The PDK used here is IHP SG13G2 with a modified .lib file: the timing, capacitance and power values were changed, while the .lef, .gds and wire RC files are unchanged. All results below are for the modified .lib, and differ from what the original PDK gives.

`src/rtl/eth_pkg.sv`:
```
// Shared Ethernet constants and the TX framer state type.
// Imported by the framer and by the CRC helper.
package eth_pkg;

    localparam logic [7:0]  ETH_PREAMBLE = 8'h55;
    localparam logic [7:0]  ETH_SFD      = 8'hD5;
    localparam logic [31:0] CRC32_POLY   = 32'hEDB88320;
    localparam logic [31:0] CRC32_INIT   = 32'hFFFFFFFF;

    typedef enum logic [2:0] {
        ST_IDLE,
        ST_PRE,
        ST_SFD,
        ST_DATA,
        ST_PAD,
        ST_FCS,
        ST_IPG
    } tx_state_e;

endpackage

```
`src/rtl/crc32_d8.sv`:
```
// Combinational reflected CRC-32 step over one byte.
// Shared between the TX framer and the RX checker.
module crc32_d8
    import eth_pkg::*;
(
    input  logic [31:0] crc,
    input  logic [7:0]  d,
    output logic [31:0] crc_next
);

    logic [31:0] c;

    always_comb begin
        c = crc ^ {24'h0, d};
        for (int i = 0; i < 8; i++) begin
            c = c[0] ? ((c >> 1) ^ CRC32_POLY) : (c >> 1);
        end
        crc_next = c;
    end

endmodule

```
`src/rtl/gmii_tx_framer.sv`:
```
// GMII transmit framer: preamble, SFD, payload, pad, FCS, then IPG.
// One byte per clock; all wire outputs are registered.
module gmii_tx_framer
    import eth_pkg::*;
#(
    parameter int unsigned ipg     = 12,
    parameter int unsigned min_len = 60,
    parameter bit          pad_en  = 1'b1
) (
    input  logic       clk,
    input  logic       rst_n,
    input  logic       in_ready,
    input  logic [7:0] in_d,
    input  logic       in_last,
    output logic       in_re,
    output logic [7:0] gmii_txd,
    output logic       gmii_tx_en,
    output logic       busy
);

    tx_state_e   state_q, state_d;
    logic [7:0]  cnt_q, cnt_d;
    logic [10:0] len_q, len_d;
    logic [31:0] crc_q, crc_d;
    logic [7:0]  txd_q, txd_d;
    logic        tx_en_q, tx_en_d;

    logic [7:0]  crc_byte;
    logic [31:0] crc_upd;
    logic [10:0] len_inc;
    logic        pad_more;

    assign crc_byte = (state_q == ST_DATA) ? in_d : 8'h00;

    crc32_d8 u_crc (
        .crc      (crc_q),
        .d        (crc_byte),
        .crc_next (crc_upd)
    );

    // Saturation is only reachable well above min_len, so padding stays exact.
    assign len_inc  = (len_q == 11'h7FF) ? len_q : len_q + 11'd1;
    assign pad_more = pad_en && (32'(len_inc) < min_len);

    always_comb begin
        state_d = state_q;
        cnt_d   = cnt_q;
        len_d   = len_q;
        crc_d   = crc_q;
        txd_d   = 8'h00;
        tx_en_d = 1'b0;
        unique case (state_q)
            ST_IDLE: begin
                if (in_ready) begin
                    state_d = ST_PRE;
                    cnt_d   = 8'd0;
                end
            end
            ST_PRE: begin
                txd_d   = ETH_PREAMBLE;
                tx_en_d = 1'b1;
                cnt_d   = cnt_q + 8'd1;
                if (cnt_q == 8'd6) state_d = ST_SFD;
            end
            ST_SFD: begin
                txd_d   = ETH_SFD;
                tx_en_d = 1'b1;
                crc_d   = CRC32_INIT;
                len_d   = 11'd0;
                state_d = ST_DATA;
            end
            ST_DATA: begin
                txd_d   = in_d;
                tx_en_d = 1'b1;
                crc_d   = crc_upd;
                len_d   = len_inc;
                if (in_last) begin
                    cnt_d   = 8'd0;
                    state_d = pad_more ? ST_PAD : ST_FCS;
                end
            end
            ST_PAD: begin
                tx_en_d = 1'b1;
                crc_d   = crc_upd;
                len_d   = len_inc;
                if (!pad_more) begin
                    cnt_d   = 8'd0;
                    state_d = ST_FCS;
                end
            end
            ST_FCS: begin
                // Shift the register down so the next FCS byte is always [7:0].
                txd_d   = ~crc_q[7:0];
                tx_en_d = 1'b1;
                crc_d   = {8'h00, crc_q[31:8]};
                cnt_d   = cnt_q + 8'd1;
                if (cnt_q == 8'd3) begin
                    cnt_d   = 8'd0;
                    state_d = ST_IPG;
                end
            end
            ST_IPG: begin
                cnt_d = cnt_q + 8'd1;
                if (cnt_q == 8'(ipg - 1)) state_d = ST_IDLE;
            end
            default: state_d = ST_IDLE;
        endcase
    end

    always_ff @(posedge clk) begin
        if (!rst_n) begin
            state_q <= ST_IDLE;
            cnt_q   <= 8'd0;
            len_q   <= 11'd0;
            crc_q   <= CRC32_INIT;
            txd_q   <= 8'h00;
            tx_en_q <= 1'b0;
        end else begin
            state_q <= state_d;
            cnt_q   <= cnt_d;
            len_q   <= len_d;
            crc_q   <= crc_d;
            txd_q   <= txd_d;
            tx_en_q <= tx_en_d;
        end
    end

    assign in_re      = (state_q == ST_DATA);
    assign busy       = (state_q != ST_IDLE);
    assign gmii_txd   = txd_q;
    assign gmii_tx_en = tx_en_q;

endmodule

```
`config.mk`:
```
export PLATFORM = ihp-sg13g2
export DESIGN_NAME = gmii_tx_framer
export DESIGN_NICKNAME = d
export VERILOG_FILES = /design/src/rtl/eth_pkg.sv /design/src/rtl/crc32_d8.sv /design/src/rtl/gmii_tx_framer.sv
export SDC_FILE = /design/constraint.sdc
export NUM_CORES = 1
export LEC_CHECK = 0
export ABC_CLOCK_PERIOD_IN_PS = 3000
export BUFFER_PORTS_ARGS = -buffer_cell sg13g2_buf_1
export CAP_MARGIN = 20
export CORE_MARGIN = 24
export CORE_UTILIZATION = 60
export CTS_BUF_LIST = sg13g2_buf_8
export DETAILED_ROUTE_END_ITERATION = 12
export GPL_ROUTABILITY_DRIVEN = 0
export HOLD_SLACK_MARGIN = 0.05
export LIB_FILES = /design/modified/sg13g2_stdcell_typ_1p20V_25C.lib
export PLACE_DENSITY = 0.8
export SETUP_SLACK_MARGIN = 0.3
export SLEW_MARGIN = 5
export SYNTH_ARGS = -nofsm -noshare
export SYNTH_HDL_FRONTEND = slang
export SYNTH_HIERARCHICAL = 1
export SYNTH_SLANG_ARGS = --single-unit
```
`constraint.sdc`:
```
create_clock -name clk -period 3 [get_ports clk]
set_input_delay 0.45 -clock clk [delete_from_list [all_inputs] [get_ports clk]]
set_output_delay 0.45 -clock clk [all_outputs]
set_load 0.05 [all_outputs]
```
`ihp-sg13g2_excerpts/config.mk`:
```
# Some lines of ihp-sg13g2/config.mk
# A value set with ?= is a default, which the design's own settings replace.
export DONT_USE_CELLS += \
sg13g2_lgcp_1 \
sg13g2_sighold \
sg13g2_slgcp_1 \
sg13g2_dfrbp_2
export IO_PLACER_V ?= Metal2
export IO_PLACER_H ?= Metal3
export MIN_ROUTING_LAYER    ?= Metal2
export MAX_ROUTING_LAYER    ?= Metal5
```
`ihp-sg13g2_excerpts/tech.lef`:
```
# Some lines of ihp-sg13g2/lef/sg13g2_tech.lef
LAYER Metal1
  TYPE ROUTING ;
  DIRECTION HORIZONTAL ;
  PITCH 0.42 ;
  WIDTH 0.16 ;
END Metal1
LAYER Metal2
  TYPE ROUTING ;
  DIRECTION VERTICAL ;
  PITCH 0.48 ;
  WIDTH 0.20 ;
END Metal2
LAYER Metal3
  TYPE ROUTING ;
  DIRECTION HORIZONTAL ;
  PITCH 0.42 ;
  WIDTH 0.20 ;
END Metal3
LAYER Metal4
  TYPE ROUTING ;
  DIRECTION VERTICAL ;
  PITCH 0.48 ;
  WIDTH 0.20 ;
END Metal4
LAYER Metal5
  TYPE ROUTING ;
  DIRECTION HORIZONTAL ;
  PITCH 0.42 ;
  WIDTH 0.20 ;
END Metal5
# Some lines of ihp-sg13g2/lef/sg13g2_stdcell.lef
SITE CoreSite
  CLASS CORE ;
  SIZE 0.48 BY 3.78 ;
END CoreSite
```
`ihp-sg13g2_excerpts/setRC.tcl`:
```
# Some lines of ihp-sg13g2/setRC.tcl
# kohm/um and pF/um, for estimates until the routed wires are extracted.
set_layer_rc -layer Metal2 -resistance 2.53519E-03 -capacitance 1.69121E-04
set_layer_rc -layer Metal3 -resistance 1.54329E-03 -capacitance 1.82832E-04
set_layer_rc -layer Metal4 -resistance 6.31424E-04 -capacitance 1.66454E-04
set_layer_rc -layer Metal5 -resistance 6.84051E-04 -capacitance 8.57431E-05
set_wire_rc -signal -resistance 2.07259E-03 -capacitance 1.73072E-04
set_wire_rc -clock -resistance 2.48603E-03 -capacitance 1.44812E-04
```
`ihp-sg13g2_excerpts/modified/cells.lib`:
```
/* Modified .lib (not the original IHP SG13G2 values) */
/* An excerpt, not the whole library; the values are the modified ones that the flow read. Cells:
   for some kinds of gate, the type with the most instances after synthesis of run 1. Some cells of
   the worst setup path after layout of run 1 are included. Some of that path's arcs have their
   delay table, with only the index points near the path's slews and loads. Where several tables fit
   an arc's edges, the slowest sets its delay; tables that set no delay on this path are left out.
   The other tables are samples, cut to their first index points. Other cells, attributes and tables
   are omitted. */
/* /design/modified/sg13g2_stdcell_typ_1p20V_25C.lib (modified) */
library (sg13g2_stdcell_typ_1p20V_25C) {
  delay_model : table_lookup;
  capacitive_load_unit (1,pf);
  leakage_power_unit : "1pW";
  time_unit : "1ns";
  voltage_unit : "1V";
  nom_voltage : 1.2;
  power_lut_template (POWER_7x7ds1) {
    variable_1 : input_transition_time;
    variable_2 : total_output_net_capacitance;
  }
  lu_table_template (TIMING_DELAY_7x7ds1) {
    variable_1 : input_net_transition;
    variable_2 : total_output_net_capacitance;
  }
  power_lut_template (passive_POWER_7x1ds1) {
    variable_1 : input_transition_time;
  }
  cell (sg13g2_a21oi_1) {
    area : 9.072;
    cell_leakage_power : 176.295;
    pin (Y) {
      direction : "output";
      function : "!((A1*A2)+B1)";
      max_capacitance : 0.3;
    }
    pin (A1) {
      direction : "input";
      capacitance : 0.00370712;
      rise_capacitance : 0.00367268;
      fall_capacitance : 0.00374156;
    }
    pin (A2) {
      direction : "input";
      capacitance : 0.00375087;
      rise_capacitance : 0.00380786;
      fall_capacitance : 0.00369389;
    }
    pin (B1) {
      direction : "input";
      capacitance : 0.0035403;
      rise_capacitance : 0.00362702;
      fall_capacitance : 0.00345358;
    }
  }
  cell (sg13g2_a221oi_1) {
    area : 14.5152;
    pin (Y) {
      direction : "output";
      function : "!((A1*A2)+(B1*B2)+C1)";
      max_capacitance : 0.3;
      timing () {
        related_pin : "B1";
        timing_sense : negative_unate;
        timing_type : combinational;
        when : "(A1 * !A2 * B2 * !C1)";
        cell_rise (TIMING_DELAY_7x7ds1) {
          index_1 ("0.0186, 0.0966, 0.174");
          index_2 ("0.001, 0.0234");
          values ( \
            "0.124066, 0.385102", \
            "0.158737, 0.423735", \
            "0.184062, 0.457492" \
          );
        }
      }
    }
    pin (A1) {
      direction : "input";
      capacitance : 0.00364886;
      rise_capacitance : 0.00361774;
      fall_capacitance : 0.00367998;
    }
    pin (A2) {
      direction : "input";
      capacitance : 0.00369304;
      rise_capacitance : 0.00375243;
      fall_capacitance : 0.00363365;
    }
    pin (B1) {
      direction : "input";
      capacitance : 0.00359717;
      rise_capacitance : 0.00358694;
      fall_capacitance : 0.00360741;
    }
    pin (B2) {
      direction : "input";
      capacitance : 0.00371533;
      rise_capacitance : 0.00379486;
      fall_capacitance : 0.00363581;
    }
    pin (C1) {
      direction : "input";
      capacitance : 0.00351276;
      rise_capacitance : 0.00360805;
      fall_capacitance : 0.00341747;
    }
  }
  cell (sg13g2_and2_1) {
    area : 9.072;
    cell_leakage_power : 339.897;
    pin (X) {
      direction : "output";
      function : "(A*B)";
      max_capacitance : 0.3;
      timing () {
        related_pin : "B";
        timing_sense : positive_unate;
        timing_type : combinational;
        cell_rise (TIMING_DELAY_7x7ds1) {
          index_1 ("0.0186, 0.0966");
          index_2 ("0.001, 0.0234");
          values ( \
            "0.0701558, 0.13831", \
            "0.100764, 0.1697" \
          );
        }
      }
    }
    pin (A) {
      direction : "input";
      capacitance : 0.00312735;
      rise_capacitance : 0.00312958;
      fall_capacitance : 0.00312511;
    }
    pin (B) {
      direction : "input";
      capacitance : 0.00311943;
      rise_capacitance : 0.00318508;
      fall_capacitance : 0.00305377;
    }
  }
  cell (sg13g2_buf_1) {
    area : 7.2576;
    cell_leakage_power : 265.864;
    pin (X) {
      direction : "output";
      function : "A";
      max_capacitance : 0.3;
    }
    pin (A) {
      direction : "input";
      capacitance : 0.00199178;
      rise_capacitance : 0.0020176;
      fall_capacitance : 0.00196596;
    }
  }
  cell (sg13g2_buf_8) {
    area : 23.5872;
    pin (X) {
      direction : "output";
      function : "A";
      max_capacitance : 2.4;
      timing () {
        related_pin : "A";
        timing_sense : positive_unate;
        timing_type : combinational;
        cell_rise (TIMING_DELAY_7x7ds1) {
          index_1 ("0.0966, 0.174");
          index_2 ("0.001, 0.1872");
          values ( \
            "0.133023, 0.238127", \
            "0.167952, 0.275844" \
          );
        }
      }
    }
    pin (A) {
      direction : "input";
      capacitance : 0.00753789;
      rise_capacitance : 0.00766379;
      fall_capacitance : 0.00741199;
    }
  }
  cell (sg13g2_dfrbpq_1) {
    area : 48.9888;
    cell_leakage_power : 638.145;
    pin (Q) {
      direction : "output";
      function : "IQ";
      max_capacitance : 0.3;
      timing () {
        related_pin : "CLK";
        timing_sense : non_unate;
        timing_type : rising_edge;
        cell_rise (TIMING_DELAY_7x7ds1) {
          index_1 ("0.0186, 0.0966");
          index_2 ("0.001, 0.0234");
          values ( \
            "0.135991, 0.192754", \
            "0.168678, 0.225941" \
          );
        }
      }
    }
    pin (CLK) {
      direction : "input";
      capacitance : 0.00252041;
      rise_capacitance : 0.00270211;
      fall_capacitance : 0.00230842;
      internal_power () {
        rise_power (passive_POWER_7x1ds1) {
          index_1 ("0.0186, 0.0966");
          values ( \
            "0.0125934, 0.012153" \
          );
        }
      }
    }
    pin (D) {
      direction : "input";
      capacitance : 0.00129185;
      rise_capacitance : 0.00128267;
      fall_capacitance : 0.00130105;
    }
    pin (RESET_B) {
      direction : "input";
      capacitance : 0.00462886;
      rise_capacitance : 0.0046379;
      fall_capacitance : 0.00462133;
    }
    ff (IQ,IQN) {
      clear : "RESET_B'";
      clocked_on : "CLK";
      next_state : "D";
    }
  }
  cell (sg13g2_inv_1) {
    area : 5.4432;
    cell_leakage_power : 160.658;
    pin (Y) {
      direction : "output";
      function : "!(A)";
      max_capacitance : 0.3;
      timing () {
        related_pin : "A";
        timing_sense : negative_unate;
        timing_type : combinational;
        cell_rise (TIMING_DELAY_7x7ds1) {
          index_1 ("0.0966, 0.174");
          index_2 ("0.039, 0.0648, 0.108");
          values ( \
            "0.148214, 0.209798, 0.312565", \
            "0.181664, 0.24592, 0.349035" \
          );
        }
      }
    }
    pin (A) {
      direction : "input";
      capacitance : 0.00312552;
      rise_capacitance : 0.00318193;
      fall_capacitance : 0.00306912;
    }
  }
  cell (sg13g2_mux2_1) {
    area : 18.144;
    cell_leakage_power : 307.924;
    pin (X) {
      direction : "output";
      function : "(!S*A0)+(S*A1)";
      max_capacitance : 0.3;
      timing () {
        related_pin : "A0";
        timing_sense : positive_unate;
        timing_type : combinational;
        cell_rise (TIMING_DELAY_7x7ds1) {
          index_1 ("0.0186, 0.0966, 0.174");
          index_2 ("0.001, 0.0234, 0.039");
          values ( \
            "0.0660981, 0.125182, 0.16232", \
            "0.0958103, 0.155173, 0.192392", \
            "0.116029, 0.176139, 0.213477" \
          );
        }
      }
    }
    pin (A0) {
      direction : "input";
      capacitance : 0.00241908;
      rise_capacitance : 0.00245602;
      fall_capacitance : 0.00238213;
    }
    pin (A1) {
      direction : "input";
      capacitance : 0.00250961;
      rise_capacitance : 0.0025464;
      fall_capacitance : 0.00247282;
    }
    pin (S) {
      direction : "input";
      capacitance : 0.00439377;
      rise_capacitance : 0.00443403;
      fall_capacitance : 0.00435351;
    }
  }
  cell (sg13g2_nand2_1) {
    area : 7.2576;
    cell_leakage_power : 112.931;
    pin (Y) {
      direction : "output";
      function : "!(A*B)";
      max_capacitance : 0.3;
      timing () {
        related_pin : "B";
        timing_sense : negative_unate;
        timing_type : combinational;
        cell_fall (TIMING_DELAY_7x7ds1) {
          index_1 ("0.0966, 0.174, 0.3294");
          index_2 ("0.001, 0.0234, 0.039");
          values ( \
            "0.0829752, 0.229433, 0.319044", \
            "0.10282, 0.272939, 0.366963", \
            "0.128343, 0.344145, 0.449935" \
          );
        }
      }
    }
    pin (A) {
      direction : "input";
      capacitance : 0.00297251;
      rise_capacitance : 0.00301547;
      fall_capacitance : 0.00292955;
    }
    pin (B) {
      direction : "input";
      capacitance : 0.00306746;
      rise_capacitance : 0.00318891;
      fall_capacitance : 0.00294601;
    }
  }
  cell (sg13g2_nor2_1) {
    area : 7.2576;
    cell_leakage_power : 198.187;
    pin (Y) {
      direction : "output";
      function : "!(A+B)";
      max_capacitance : 0.3;
    }
    pin (A) {
      direction : "input";
      capacitance : 0.00398329;
      rise_capacitance : 0.00394596;
      fall_capacitance : 0.00402063;
    }
    pin (B) {
      direction : "input";
      capacitance : 0.00382397;
      rise_capacitance : 0.00392053;
      fall_capacitance : 0.0037274;
    }
  }
  cell (sg13g2_nor2b_2) {
    area : 12.7008;
    pin (Y) {
      direction : "output";
      function : "!(A+!B_N)";
      max_capacitance : 0.6;
      timing () {
        related_pin : "B_N";
        timing_sense : positive_unate;
        timing_type : combinational;
        cell_rise (TIMING_DELAY_7x7ds1) {
          index_1 ("0.0186, 0.0966");
          index_2 ("0.001, 0.0468");
          values ( \
            "0.0762006, 0.207563", \
            "0.113086, 0.244563" \
          );
        }
      }
    }
    pin (A) {
      direction : "input";
      capacitance : 0.00742986;
      rise_capacitance : 0.00763465;
      fall_capacitance : 0.00722508;
    }
    pin (B_N) {
      direction : "input";
      capacitance : 0.00351142;
      rise_capacitance : 0.00356978;
      fall_capacitance : 0.00345306;
    }
  }
  cell (sg13g2_o21ai_1) {
    area : 9.072;
    cell_leakage_power : 302.67;
    pin (Y) {
      direction : "output";
      function : "!((A1+A2)*B1)";
      max_capacitance : 0.3;
      timing () {
        related_pin : "A1";
        timing_sense : negative_unate;
        timing_type : combinational;
        cell_rise (TIMING_DELAY_7x7ds1) {
          index_1 ("0.0186, 0.0966");
          index_2 ("0.001, 0.0234, 0.039");
          values ( \
            "0.062831, 0.210209, 0.311125", \
            "0.0896274, 0.24067, 0.341852" \
          );
        }
      }
      internal_power () {
        related_pin : "B1";
        rise_power (POWER_7x7ds1) {
          index_1 ("0.0186, 0.0966");
          index_2 ("0.001, 0.0234, 0.039");
          values ( \
            "0.00177792, 0.00231708, 0.00230907", \
            "0.00161691, 0.00206929, 0.0021102" \
          );
        }
      }
    }
    pin (A1) {
      direction : "input";
      capacitance : 0.00337155;
      rise_capacitance : 0.00346418;
      fall_capacitance : 0.00327892;
    }
    pin (A2) {
      direction : "input";
      capacitance : 0.0033406;
      rise_capacitance : 0.00352754;
      fall_capacitance : 0.00315366;
    }
    pin (B1) {
      direction : "input";
      capacitance : 0.00320963;
      rise_capacitance : 0.00329962;
      fall_capacitance : 0.00311964;
    }
  }
  cell (sg13g2_or2_1) {
    area : 9.072;
    cell_leakage_power : 247.024;
    pin (X) {
      direction : "output";
      function : "(A+B)";
      max_capacitance : 0.3;
      timing () {
        related_pin : "A";
        timing_sense : positive_unate;
        timing_type : combinational;
        cell_rise (TIMING_DELAY_7x7ds1) {
          index_1 ("0.0186, 0.0966, 0.174");
          index_2 ("0.001, 0.0234, 0.039");
          values ( \
            "0.0529847, 0.115001, 0.155828", \
            "0.0879186, 0.150426, 0.191303", \
            "0.110447, 0.173772, 0.21461" \
          );
        }
      }
    }
    pin (A) {
      direction : "input";
      capacitance : 0.00234531;
      rise_capacitance : 0.00233634;
      fall_capacitance : 0.00235428;
    }
    pin (B) {
      direction : "input";
      capacitance : 0.00218226;
      rise_capacitance : 0.00223151;
      fall_capacitance : 0.00213301;
    }
  }
  cell (sg13g2_tiehi) {
    area : 7.2576;
    cell_leakage_power : 128.326;
    pin (L_HI) {
      direction : "output";
      function : "1";
    }
  }
  cell (sg13g2_xnor2_1) {
    area : 14.5152;
    cell_leakage_power : 455.755;
    pin (Y) {
      direction : "output";
      function : "!(A^B)";
      max_capacitance : 0.3;
      timing () {
        related_pin : "A";
        timing_sense : non_unate;
        timing_type : combinational;
        cell_rise (TIMING_DELAY_7x7ds1) {
          index_1 ("0.174, 0.3294");
          index_2 ("0.0234, 0.039, 0.0648");
          values ( \
            "0.211876, 0.290201, 0.418269", \
            "0.25414, 0.337497, 0.468084" \
          );
        }
      }
      internal_power () {
        related_pin : "B";
        rise_power (POWER_7x7ds1) {
          index_1 ("0.0186, 0.0966, 0.174");
          index_2 ("0.001, 0.0234, 0.039");
          values ( \
            "0.00532962, 0.00530747, 0.00518656", \
            "0.0051037, 0.00520933, 0.00518366", \
            "0.00510744, 0.00521867, 0.00518183" \
          );
        }
      }
    }
    pin (A) {
      direction : "input";
      capacitance : 0.00550935;
      rise_capacitance : 0.00554188;
      fall_capacitance : 0.00547683;
    }
    pin (B) {
      direction : "input";
      capacitance : 0.00498654;
      rise_capacitance : 0.00500742;
      fall_capacitance : 0.00496567;
    }
  }
}
```
# results with the modified .lib
# Cells and area after synthesis of run 1, for the excerpt's cell types
[synth_cells_by_type] lib_cell="xnor2_1" count=65 total_area_um2=943.5
[synth_cells_by_type] lib_cell="dfrbpq_1" count=63 total_area_um2=3086.3
[synth_cells_by_type] lib_cell="o21ai_1" count=62 total_area_um2=562.5
[synth_cells_by_type] lib_cell="a21oi_1" count=42 total_area_um2=381.0
[synth_cells_by_type] lib_cell="nand2_1" count=35 total_area_um2=254.0
[synth_cells_by_type] lib_cell="and2_1" count=27 total_area_um2=244.9
[synth_cells_by_type] lib_cell="a221oi_1" count=25 total_area_um2=362.9
[synth_cells_by_type] lib_cell="nor2_1" count=22 total_area_um2=159.7
[synth_cells_by_type] lib_cell="buf_1" count=20 total_area_um2=145.2
[synth_cells_by_type] lib_cell="mux2_1" count=19 total_area_um2=344.7
[synth_cells_by_type] lib_cell="inv_1" count=17 total_area_um2=92.5
[synth_cells_by_type] lib_cell="buf_8" count=7 total_area_um2=165.1
[synth_cells_by_type] lib_cell="or2_1" count=7 total_area_um2=63.5
[synth_cells_by_type] lib_cell="nor2b_2" count=3 total_area_um2=38.1
[synth_cells_by_type] lib_cell="tiehi" count=1 total_area_um2=7.3
[synth_cells_by_type] lib_cell="types not in the excerpt (21)" count=154 total_area_um2=1681.0
[synth_cells_by_type] lib_cell="total" count=569 total_area_um2=8532.2

# Cell delays on the worst setup path of the routed design of run 1
# With extracted wires. A load is pins plus wire; the timer also models wire resistance, so a delay can differ from the table's value at that load.
[layout_launch] path_type="reg2reg" launch_clk_at_ns=0.3210
[layout_arcs] lib_cell="dfrbpq_1" pins="CLK -> Q" edge_in_out="rise -> rise" wire_delay_in_ns=0.0000 input_transition_ns=0.0407 fanout=3 load_cap_pF=0.0101 cell_delay_ns=0.1683 t_out_ns=0.4893
[layout_arcs] lib_cell="nor2b_2" pins="B_N -> Y" edge_in_out="rise -> rise" wire_delay_in_ns=0.0001 input_transition_ns=0.0438 fanout=6 load_cap_pF=0.0289 cell_delay_ns=0.1678 t_out_ns=0.6572
[layout_arcs] lib_cell="nand2_1" pins="B -> Y" edge_in_out="rise -> fall" wire_delay_in_ns=0.0003 input_transition_ns=0.1346 fanout=2 load_cap_pF=0.0094 cell_delay_ns=0.1520 t_out_ns=0.8095
[layout_arcs] lib_cell="inv_1" pins="A -> Y" edge_in_out="fall -> rise" wire_delay_in_ns=0.0001 input_transition_ns=0.1146 fanout=6 load_cap_pF=0.0458 cell_delay_ns=0.1719 t_out_ns=0.9815
[layout_arcs] lib_cell="buf_8" pins="A -> X" edge_in_out="rise -> rise" wire_delay_in_ns=0.0008 input_transition_ns=0.1671 fanout=8 load_cap_pF=0.0398 cell_delay_ns=0.1871 t_out_ns=1.1694
[layout_arcs] lib_cell="and2_1" pins="B -> X" edge_in_out="rise -> rise" wire_delay_in_ns=0.0004 input_transition_ns=0.0546 fanout=1 load_cap_pF=0.0073 cell_delay_ns=0.1035 t_out_ns=1.2734
[layout_arcs] lib_cell="xnor2_1" pins="B -> Y" edge_in_out="rise -> rise" wire_delay_in_ns=0.0001 input_transition_ns=0.0431 fanout=6 load_cap_pF=0.0439 cell_delay_ns=0.2661 t_out_ns=1.5396
[layout_arcs] lib_cell="xnor2_1" pins="A -> Y" edge_in_out="rise -> rise" wire_delay_in_ns=0.0006 input_transition_ns=0.3260 fanout=6 load_cap_pF=0.0446 cell_delay_ns=0.3640 t_out_ns=1.9041
[layout_arcs] lib_cell="xor2_1" pins="A -> X" edge_in_out="rise -> rise" wire_delay_in_ns=0.0010 input_transition_ns=0.3445 fanout=2 load_cap_pF=0.0125 cell_delay_ns=0.2067 t_out_ns=2.1118
[layout_arcs] lib_cell="xnor2_1" pins="A -> Y" edge_in_out="rise -> fall" wire_delay_in_ns=0.0001 input_transition_ns=0.1347 fanout=2 load_cap_pF=0.0071 cell_delay_ns=0.0998 t_out_ns=2.2118
[layout_arcs] lib_cell="a21o_1" pins="A1 -> X" edge_in_out="fall -> fall" wire_delay_in_ns=0.0000 input_transition_ns=0.0590 fanout=1 load_cap_pF=0.0047 cell_delay_ns=0.1534 t_out_ns=2.3652
[layout_arcs] lib_cell="a221oi_1" pins="B1 -> Y" edge_in_out="fall -> rise" wire_delay_in_ns=0.0000 input_transition_ns=0.0440 fanout=1 load_cap_pF=0.0078 cell_delay_ns=0.2147 t_out_ns=2.5800
[layout_arcs] lib_cell="nand2_1" pins="B -> Y" edge_in_out="rise -> fall" wire_delay_in_ns=0.0001 input_transition_ns=0.2171 fanout=1 load_cap_pF=0.0059 cell_delay_ns=0.1500 t_out_ns=2.7300
[layout_path_end] arrival_time_ns=2.7301 t_required_ns=3.2048 path_slack_ns=0.4747

# results with the modified .lib
==> results of run 1 <==
## stage by stage
stage | hold WS, ns | utilization, % | total power, W
4_1_cts | 0.3004 | 69.54 | 0.004252
3_3_place_gp | 0.2791 | 66.53 | 0.003460
6_report | 0.2941 | 69.54 | 0.004269
2_1_floorplan | 0.2571 | - | 0.003152
5_1_grt | 0.3149 | 69.54 | 0.004514
3_5_place_dp | 0.2893 | 66.53 | 0.003505
## kinds of logic (layout without fill, tap and decap cells)
kind of cell	after synthesis	count (layout)
DFF	63	63
other	1	63
and+or+nand+nor	167	167
xor gates and xnor gates	74	74
AOI/OAI and AO/OA	180	180
muxes	19	19
buffers and inverters	65	105
## sequential cells by signal (all words and copies together), names as in the netlist
signal      flops
crc_q          32
len_q          11
cnt_q           8
gmii_txd        8
state_q         3
gmii_tx_en      1
## worst max-delay path, delay by kind of cell (launching register included)
| kind | cells | cell delay [ns] |
|---|---|---|
| flip-flops | 1 | 0.17 |
| buffers and inverters | 2 | 0.36 |
| XOR/XNOR | 4 | 0.94 |
| AND/OR/NAND/NOR | 4 | 0.57 |
| AO/OA/AOI/OAI | 2 | 0.36 |
## Yosys cell counts (all sizes together), types with 10 or more instances
cell type	count	area share (%)
xnor2	65	11
dfrbpq	63	36
o21ai	62	6.6
buf	47	6.1
a21oi	43	4.6
nand2	37	3.2
and2	27	2.9
a21o	25	3.7
a221oi	25	4.3
a22oi	25	3.2
nor2	24	2.1
nand2b	20	2.2
mux2	19	4.0
inv	18	1.2
nor2b	16	1.8
nand3	10	1.1
## worst paths after layout
path,start,end,slack [ns],depth (start not counted)
hold / removal,cnt_q[5]$_SDFFE_PN0P_,cnt_q[5]$_SDFFE_PN0P_,0.29,1
hold reg to reg,cnt_q[5]$_SDFFE_PN0P_,cnt_q[5]$_SDFFE_PN0P_,0.29,1
setup reg to reg,state_q[1]$_SDFFE_PN0P_,crc_q[19]$_SDFFE_PN1P_,0.47,12
setup / recovery,state_q[1]$_SDFFE_PN0P_,crc_q[19]$_SDFFE_PN1P_,0.47,12
## layer usage
metal | vias up | part of all wire (%) | track usage [%]
Metal5 | - | 0.23 | 0
Metal1 | 2178 | - | -
Metal2 | 1929 | 50 | 21.01
Metal3 | 212 | 43 | 12.69
Metal4 | 4 | 6.7 | 0.1109
## cell type report
cell class	count	area share, %
flip-flops and latches	63	32.88
repair buffers	69	5.508
clock inverters	1	0.05798
inverters	18	1.063
tie cells	63	4.871
multi-input cells	440	51.35
clock buffers	17	4.271
## report_power, final
| part | internal (W) | switching [W] |
|---|---|---|
| combinational | 0.000824 | 0.00111 |
| clock | 0.000503 | 0.000223 |
| sequential | 0.00149 | 0.000118 |
==> impl_metrics.json, run 1 <==
{
  "via_per_inst": 6.443,
  "skew_ns": 0.004677,
  "wl_metal2_um": 8275,
  "period_share_pct": 84.18,
  "h-tree-depth": 4,
  "postCtsSetupRepairBufs": 0,
  "relSlewSlack_pct": 82.99,
  "taps": 0,
  "power_leakage_nw": 635.6,
  "die_area_mm2": 0.02797,
  "worstSetupPathType": "reg -> reg",
  "grt_pass1_vias": 4290,
  "path_max_fanout": 8,
  "cap_violations": 0,
  "critPathRequiredTime_ns": 3.20,
  "grt_overflow": 0,
  "ys_types": 36,
  "powerDensity_mw_per_mm2": 454.7,
  "finalNetCount": 684,
  "clkLatencyLatePin_ns": 0.32,
  "synth_mux_area_share_pct": 4.040,
  "ys_warn_count": 4,
  "fin_area_mm2": 0.009388,
  "finalHoldViolCount": 0,
  "drt_iter0_drc": 315,
  "cts_root_buf": "buf_8",
  "min_period_ns": 2.525,
  "grt_setup_unrepaired": "no",
  "initial_core_util_pct": 63.21,
  "grt_antenna_before_repair": 0,
  "drive_gt1_share_pct": 4.173,
  "syn_area_per_cell_um2": 15.00,
  "antenna_cells": 0,
  "netlist_area_mm2": 0.008533,
  "synth-seq-cells": 63,
  "track_usage_pct": 8.220,
  "failed_checks": "max-fanout violations",
  "firstDrtPassIters": 5,
  "path_clk_slew_ns": 0.04,
  "place_ws_ns": 0.6044,
  "tns_ns": 0,
  "synth_comb_area_leader": "compound AO/OA/AOI/OAI gates",
  "run_status": "finished with violations",
  "die_h_um": 167.3,
  "max_freq_mhz": 396.0,
  "synth-xor-area-share_pct": 12.59,
  "startpoint_type": "register",
  "drv_fanout": 1,
  "cpMostUsedCell": "xnor2_1",
  "fin_cells": 671,
  "metal4_length_um": 1110,
  "wl_per_cell_um": 24.72,
  "routed_wl_um": 16590,
  "yosys.area_share.simple_pct": 17.48,
  "post_cts_resized": 0,
  "dp.cells": 653,
  "grt_pass1_wl_um": 27270,
  "vias": 4323,
  "port_buffers": 22,
  "ir_worst_vdd_v": 0.007460,
  "max_stage_delay_ns": 0.36,
  "fill_cells": 674,
  "wl_metal3_um": 7163,
  "placed_area_mm2": 0.008981,
  "grt_max_degree": 17,
  "drv_slew": 0,
  "worstHoldPathType": "reg -> reg",
  "arrival_ns": 2.73,
  "finalSetupViolations": 0,
  "crit_slowest_cell": "xnor2_1",
  "final_common_cell": "buf_1",
  "cts_tree": "built",
  "synth_cells": 569,
  "yosys_most_used_dff": "dfrbpq_1",
  "io_pins": 23,
  "rows": 30,
  "final_antenna_net_count": 0,
  "multi_input_area_mm2": 0.004821,
  "fin_ws_ns": 0.4747,
  "coreArea_mm2": 0.01350,
  "hold_buffers": 0,
  "final_cell_mix": "buf_1, xnor2_1, dfrbpq_1, tiehi, o21ai_1",
  "seq_area_mm2": 0.003086,
  "cts_buffers": 17,
  "cts_buffer_depth": 2,
  "synth_compound_area_share_pct": 22.38,
  "end_kind": "register",
  "worstPathCellList": "nor2b_2 > nand2_1 > inv_1 > buf_8 > and2_1 > xnor2_1 > xnor2_1 > xor2_1 > xnor2_1 > a21o_1 > a221oi_1 > nand2_1",
  "die_w_um": 167.3,
  "yosysSeqAreaShare_pct": 36.17,
  "hpwl_um": 12530,
  "cts.sinks": 63,
  "drc": 0,
  "tightest_slew_ns": 0.4264,
  "area_growth_pct": 10.01
}
No activity file was read; power rests on OpenSTA's default activity.
==> inputs of run 2 (changes only) <==
ABC_AREA = 1   (was not set)
ABC_CLOCK_PERIOD_IN_PS = 2300   (was 3000)
CORE_UTILIZATION = 57   (was 60)
clock period = 2.3 ns   (was 3 ns; I/O delays follow)
# results with the modified .lib
==> run 2 against run 1 <==
Effect of this change:
- the run still ends with max-fanout violations unresolved
- critical path depth up 2
- synthesized area down 13%
- setup slack worse by 0.14 ns
- core utilization up 3.3 points
- wire length down 14%
- largest cell class unchanged
- die area down 6.1%
- clock skew up 0.0039 ns
- critical endpoint is now cnt_q[1]$_SDFFE_PN0P_
==> impl_metrics.json, run 2 <==
{
  "synth-seq-cells": 63,
  "min_period_ns": 1.970,
  "path_max_fanout": 8,
  "grt_max_degree": 17,
  "intPower_w": 0.004347,
  "cts_root_buf": "buf_8",
  "grt_pass1_wl_um": 22480,
  "grt_antenna_before_repair": 0,
  "netlist_area_mm2": 0.007419,
  "tightest_slew_ns": 0.4705,
  "h-tree-depth": 4,
  "tns_ns": 0,
  "synth_cells": 530,
  "routed_wl_um": 14280,
  "worstSetupPathType": "reg -> reg",
  "wl_metal2_um": 7490,
  "final_cell_mix": "buf_1, xnor2_1, tiehi, inv_1, dfrbpq_1",
  "ys_warn_count": 4,
  "grt_setup_unrepaired": "yes",
  "yosysMostFrequentCell": "xnor2_1",
  "hold_buffers": 0,
  "min_from": "len_q[2]$_SDFFE_PN0P_",
  "finalNetCount": 702,
  "cap_violations": 0,
  "metal4_length_um": 707,
  "final_common_cell": "buf_1",
  "fill_cells": 570,
  "wl_metal3_um": 6048,
  "combPwrFrac_pct": 51.2,
  "drc": 0,
  "firstDrtPassIters": 5,
  "powerDensity_mw_per_mm2": 760.7,
  "die_w_um": 162.1,
  "ir_worst_vdd_v": 0.007744,
  "switching_share_pct": 37.12,
  "antenna_cells": 0,
  "initial_core_util_pct": 59.49,
  "largest_reg_flops": 32,
  "crit_start": "len_q[0]$_SDFFE_PN0P_",
  "biggestRegsByFlops": "crc_q x32, len_q x11",
  "power_frac_seq_pct": 35.1,
  "r2r_start": "len_q[0]$_SDFFE_PN0P_",
  "ys_types": 25,
  "ys_top_cells_by_area": "dfrbpq_1, xnor2_1, a21oi_1",
  "yosysSeqAreaShare_pct": 41.60,
  "yosys_most_used_dff": "dfrbpq_1",
  "cts.sinks": 63,
  "synth_top_area_share_pct": 41.60,
  "hold_slack_ns": 0.2839,
  "wl_per_cell_um": 20.73,
  "cts_buffers": 17,
  "drt_iter0_drc": 312,
  "synth_common_cells": "xnor2_1, dfrbpq_1, inv_1, a21oi_1, nor2_1",
  "port_buffers": 22,
  "drv_slew": 0,
  "grt_overflow": 0,
  "vias": 3928,
  "grt_pass1_vias": 3743,
  "power_leakage_nw": 563.1,
  "p_total_w": 0.006914,
  "finalHoldViolCount": 0,
  "end_kind": "register",
  "taps": 0,
  "skew_ns": 0.008626,
  "io_pins": 23,
  "rows": 29,
  "hpwl_um": 10100,
  "failed_checks": "max-fanout violations",
  "yosys.area.top_type": "dfrbpq_1",
  "die_h_um": 162.1,
  "clkLatencyLatePin_ns": 0.32,
  "switching_power_w": 0.002566,
  "clockPowerShare_pct": 13.6,
  "fin_util_pct": 72.88,
  "area_growth_pct": 22.50,
  "cts_buffer_depth": 2,
  "cts_tree": "built",
  "drive_gt1_share_pct": 9.724,
  "drv_fanout": 1,
  "run_status": "finished with violations",
  "syn_area_per_cell_um2": 14.00,
  "max_freq_mhz": 507.6,
  "via_per_inst": 5.701,
  "startpoint_type": "register",
  "die_area_mm2": 0.02627,
  "coreArea_mm2": 0.01247,
  "worstHoldPathType": "reg -> reg",
  "path_clk_slew_ns": 0.04,
  "critPathRequiredTime_ns": 2.50,
  "final_antenna_net_count": 0,
  "arrival_ns": 2.17,
  "relSlewSlack_pct": 81.24,
  "largest-register": "crc_q",
  "period_share_pct": 85.66,
  "finalSetupViolations": 0,
  "track_usage_pct": 7.307
}
run 2: cell count changes after synthesis, moves of 19 or more:
cell      delta
inv_1       +45
nor2_1      +30
nor3_1      +26
a221oi_1    -25
a21o_1      -24
mux2_1      -19
run 2: layout make-up:
type / count / area, µm² / share of cell area (%)
Sequential cell: 63 / 3090 / 34.00
Tie cell: 63 / 457.2 / 5.031
Multi-Input combinational cell: 384 / 3961 / 43.58
Inverter: 62 / 344.7 / 3.793
Clock buffer: 17 / 401.0 / 4.412
Timing Repair Buffer: 99 / 829.2 / 9.124
Clock inverter: 1 / 5.443 / 0.05989
run 2: kinds of logic after synthesis:
group | count (synthesis) | synth area share, %
other | 1 | 0.09783
XOR/XNOR | 81 | 15.85
AND/OR/NAND/NOR | 185 | 20.79
flip-flops | 63 | 41.60
AO/OA/AOI/OAI | 118 | 14.72
buffers and inverters | 82 | 6.946
run 2: worst paths after layout:
kind / to / slack (ns) / depth (start not counted)
max: cnt_q[1]$_SDFFE_PN0P_ / 0.33 / 14
min: len_q[2]$_SDFFE_PN0P_ / 0.28 / 2
max reg2reg: cnt_q[1]$_SDFFE_PN0P_ / 0.33 / 14
min reg2reg: len_q[2]$_SDFFE_PN0P_ / 0.28 / 2
run 2: power groups by stage:
stage                     Sequential (W)  Combinational, W  Clock [W]
after global placement           0.00243           0.00292          0
after global routing             0.00246           0.00387    0.00101
after detailed placement         0.00244           0.00299          0
after CTS                        0.00242           0.00305   0.000960
after floorplan                  0.00242           0.00235          0
final                            0.00243           0.00354   0.000942
run 2: worst max-delay path: stages, from the launching register on:
cell and delay [ns]:
dfrbpq_2 0.18, nand2_2 0.11, nor4_2 0.19, nand3_1 0.23
nor3_2 0.17, nand3_1 0.14, buf_2 0.17, o21ai_1 0.05
inv_1 0.05, nor2_2 0.08, nor3_2 0.09, nor2_2 0.08
buf_8 0.17, nor2_2 0.05, nor3_2 0.09
run 2: metal layers:
| metal | part of all wire (%) | track usage [%] |
|---|---|---|
| Metal5 | 0.25 | 0 |
| Metal2 | 52 | 18.66 |
| Metal4 | 4.9 | 0.1897 |
| Metal3 | 42 | 11.23 |
run 2: timing repair:
action | in CTS | in global routing
endpoints found under the setup margin | 14 | 33
resized for setup | 2 | 38
setup buffers | 8 | 35
pin swaps | 4 | 26
run 2: stage by stage:
stage / setup slack, ns / instance area (µm²) / instances
after floorplan: 0.3099 / 7885 / 592
after global placement: 0.2501 / 8147 / 628
after detailed placement: 0.08735 / 8147 / 628
after CTS: 0.2494 / 8615 / 654
after global routing: 0.1690 / 9088 / 689
final: 0.3299 / 9088 / 689
==> inputs of run 3 (changes only) <==
ABC_CLOCK_PERIOD_IN_PS = 2400   (was 2300)
CORE_ASPECT_RATIO = 0.5   (was not set)
CORE_UTILIZATION = 60   (was 57)
clock period = 2.4 ns   (was 2.3 ns; I/O delays follow)
# results with the modified .lib
==> run 3 against run 2 <==
Effect of this change:
- the flow still finishes with violations (max-fanout violations)
- first-iteration DRC count is 23% lower
- non-clock buffer count down 15
- critical path depth shrank 1
- sequential power down 5%
- via count fell by 5.0%
- setup slack better by 0.097 ns
- highest routed layer unchanged
==> impl_metrics.json, run 3 (synthesized netlist as in run 2, its figures left out) <==
{
  "run_status": "finished with violations",
  "failed_checks": "max-fanout violations",
  "grt_overflow": 0,
  "fin_cells": 674,
  "final_antenna_net_count": 0,
  "routed_wl_um": 13690,
  "crit_family": "XOR/XNOR gates",
  "cpMostUsedCell": "xnor2_1",
  "port_buffers": 22,
  "taps": 0,
  "drt_iter0_drc": 240,
  "busiest_layer": "Metal2",
  "worstPathCellList": "inv_1 > nor2_1 > inv_1 > nor2_2 > inv_4 > nor2b_1 > xnor2_1 > xnor2_1 > xnor2_1 > xnor2_1 > nand2_1 > and2_1 > o21ai_1",
  "min_period_ns": 1.973,
  "die_h_um": 126.6,
  "final_cell_mix": "buf_1, xnor2_1, dfrbpq_1, tiehi, inv_1",
  "coreArea_mm2": 0.01187,
  "relSlewSlack_pct": 82.90,
  "max_stage_delay_ns": 0.33,
  "reg2reg_depth": 13,
  "wl_per_cell_um": 20.31,
  "die_w_um": 205.3,
  "tns_ns": 0,
  "placed_area_mm2": 0.008141,
  "drive_gt1_share_pct": 4.748,
  "firstDrtPassIters": 4,
  "largest-register": "crc_q",
  "ir_worst_vdd_v": 0.006761,
  "area_growth_pct": 17.93,
  "grtUsagemetal2_pct": 18.15,
  "arrival_ns": 2.18,
  "antenna_cells": 0,
  "vias": 3732,
  "final_common_cell": "buf_1",
  "min_from": "len_q[2]$_SDFFE_PN0P_",
  "drv_slew": 0,
  "die_area_mm2": 0.02599,
  "hpwl_um": 10030,
  "min_path_cells": 2,
  "crit_slowest_cell": "xnor2_1",
  "grt_setup_unrepaired": "no",
  "biggestRegsByFlops": "crc_q x32, len_q x11",
  "worstSetupPathType": "reg -> reg",
  "grt_pass1_vias": 3580,
  "fill_cells": 597,
  "worstHoldPathType": "reg -> reg",
  "largest_reg_flops": 32,
  "drc": 0,
  "cap_violations": 0,
  "worstHoldEndpoint": "len_q[2]$_SDFFE_PN0P_",
  "fin_area_mm2": 0.008749,
  "tightest_slew_ns": 0.4288,
  "crit-reg2reg-capture": "crc_q[16]$_SDFFE_PN1P_",
  "fin_util_pct": 73.73,
  "finalSetupViolations": 0,
  "initial_core_util_pct": 62.52,
  "period_share_pct": 82.20,
  "critPathRequiredTime_ns": 2.61,
  "via_per_inst": 5.537,
  "end_kind": "register",
  "grt_antenna_before_repair": 0,
  "cts_buffers": 17,
  "metal4_usage_pct": 0.1215,
  "finalNetCount": 687,
  "cts.sinks": 63,
  "grt_pass1_wl_um": 21560,
  "cts_tree": "built",
  "grt_util_metal3_pct": 11.26,
  "startpoint_type": "register",
  "rows": 20,
  "grt_max_degree": 17,
  "dp.cells": 631,
  "clkLatencyLatePin_ns": 0.32,
  "powerDensity_mw_per_mm2": 718.5,
  "track_usage_pct": 7.169,
  "r2r_start": "state_q[1]$_SDFFE_PN0P_",
  "drv_fanout": 1,
  "rrSetupSlack_ns": 0.43,
  "cp_num_buf_inv": 3,
  "path_max_fanout": 8,
  "cts_root_buf": "buf_8",
  "skew_ns": 0.004226,
  "h-tree-depth": 4,
  "path_clk_slew_ns": 0.04,
  "power_leakage_nw": 492.7,
  "max_freq_mhz": 506.9,
  "cts_buffer_depth": 2,
  "io_pins": 23,
  "finalHoldViolCount": 0
}
## run 3: cell types whose count changed in the layout (fill, tap and decap cells not counted), moves of 2 or more
cell      before  now
nor2_2        11    3
nor2b_1       13   15
dfrbpq_2       2    0
nor2b_2        4    2
buf_2          7    5
buf_1         86   78
dfrbpq_1      61   63
nor2_1        43   51
nor3_1        22   35
nor3_2        14    1
buf_8         23   18
## run 3: worst max-delay path by stage
stage,start,endpoint,slack (ns),cells after the start
after global placement,state_q[1]$_SDFFE_PN0P_,crc_q[20]$_SDFFE_PN1P_,0.35,14
final,state_q[1]$_SDFFE_PN0P_,crc_q[16]$_SDFFE_PN1P_,0.43,13
after floorplan,state_q[1]$_SDFFE_PN0P_,crc_q[19]$_SDFFE_PN1P_,0.35,15
after CTS,state_q[1]$_SDFFE_PN0P_,crc_q[18]$_SDFFE_PN1P_,0.31,13
after detailed placement,state_q[1]$_SDFFE_PN0P_,crc_q[20]$_SDFFE_PN1P_,0.20,14
after global routing,state_q[1]$_SDFFE_PN0P_,crc_q[22]$_SDFFE_PN1P_,0.28,15
## run 3: layer usage
metal	wire length [µm]	share of wire, %	vias up
Metal2	7248	53	1637
Metal4	591	4.3	6
Metal1	-	-	1985
Metal5	58	0.42	-
Metal3	5791	42	104
## run 3: timing repair
action / in CTS / in global routing
pin swaps: 2 / 14
resized for setup: 0 / 6
endpoints found under the setup margin: 13 / 33
setup buffers: 4 / 21
hold buffers: 0 / 0
## run 3: layout make-up
class	count	area, µm²	share of cell area [%]
clock buffers	17	401.0	4.583
clock inverters	1	5.443	0.06221
inverters	62	342.9	3.920
multi-input cells	384	3821	43.67
flip-flops and latches	63	3086	35.28
tie cells	63	457.2	5.226
repair buffers	84	635.0	7.258
## run 3: stage by stage
step	worst slack [ns]	total power [W]	hold WS (ns)
floorplan	0.3454	0.004568	0.2555
global placement	0.3550	0.005146	0.2703
detailed placement	0.1960	0.005192	0.2729
CTS	0.3062	0.006169	0.2740
global route	0.2810	0.006710	0.2742
finish	0.4271	0.006286	0.2814
## run 3: worst reg2reg max path, stage delays in order (launching register included)
cell and delay (ns):
dfrbpq_1 0.19, inv_1 0.06, nor2_1 0.12, inv_1 0.08
nor2_2 0.10, inv_4 0.06, nor2b_1 0.12, xnor2_1 0.22
xnor2_1 0.33, xnor2_1 0.19, xnor2_1 0.11, nand2_1 0.09
and2_1 0.12, o21ai_1 0.08
## run 3: report_power, final
part           internal [W]  switching, W
Clock              0.000628      0.000276
Sequential          0.00211      0.000209
Combinational       0.00122       0.00184
Total               0.00396       0.00232
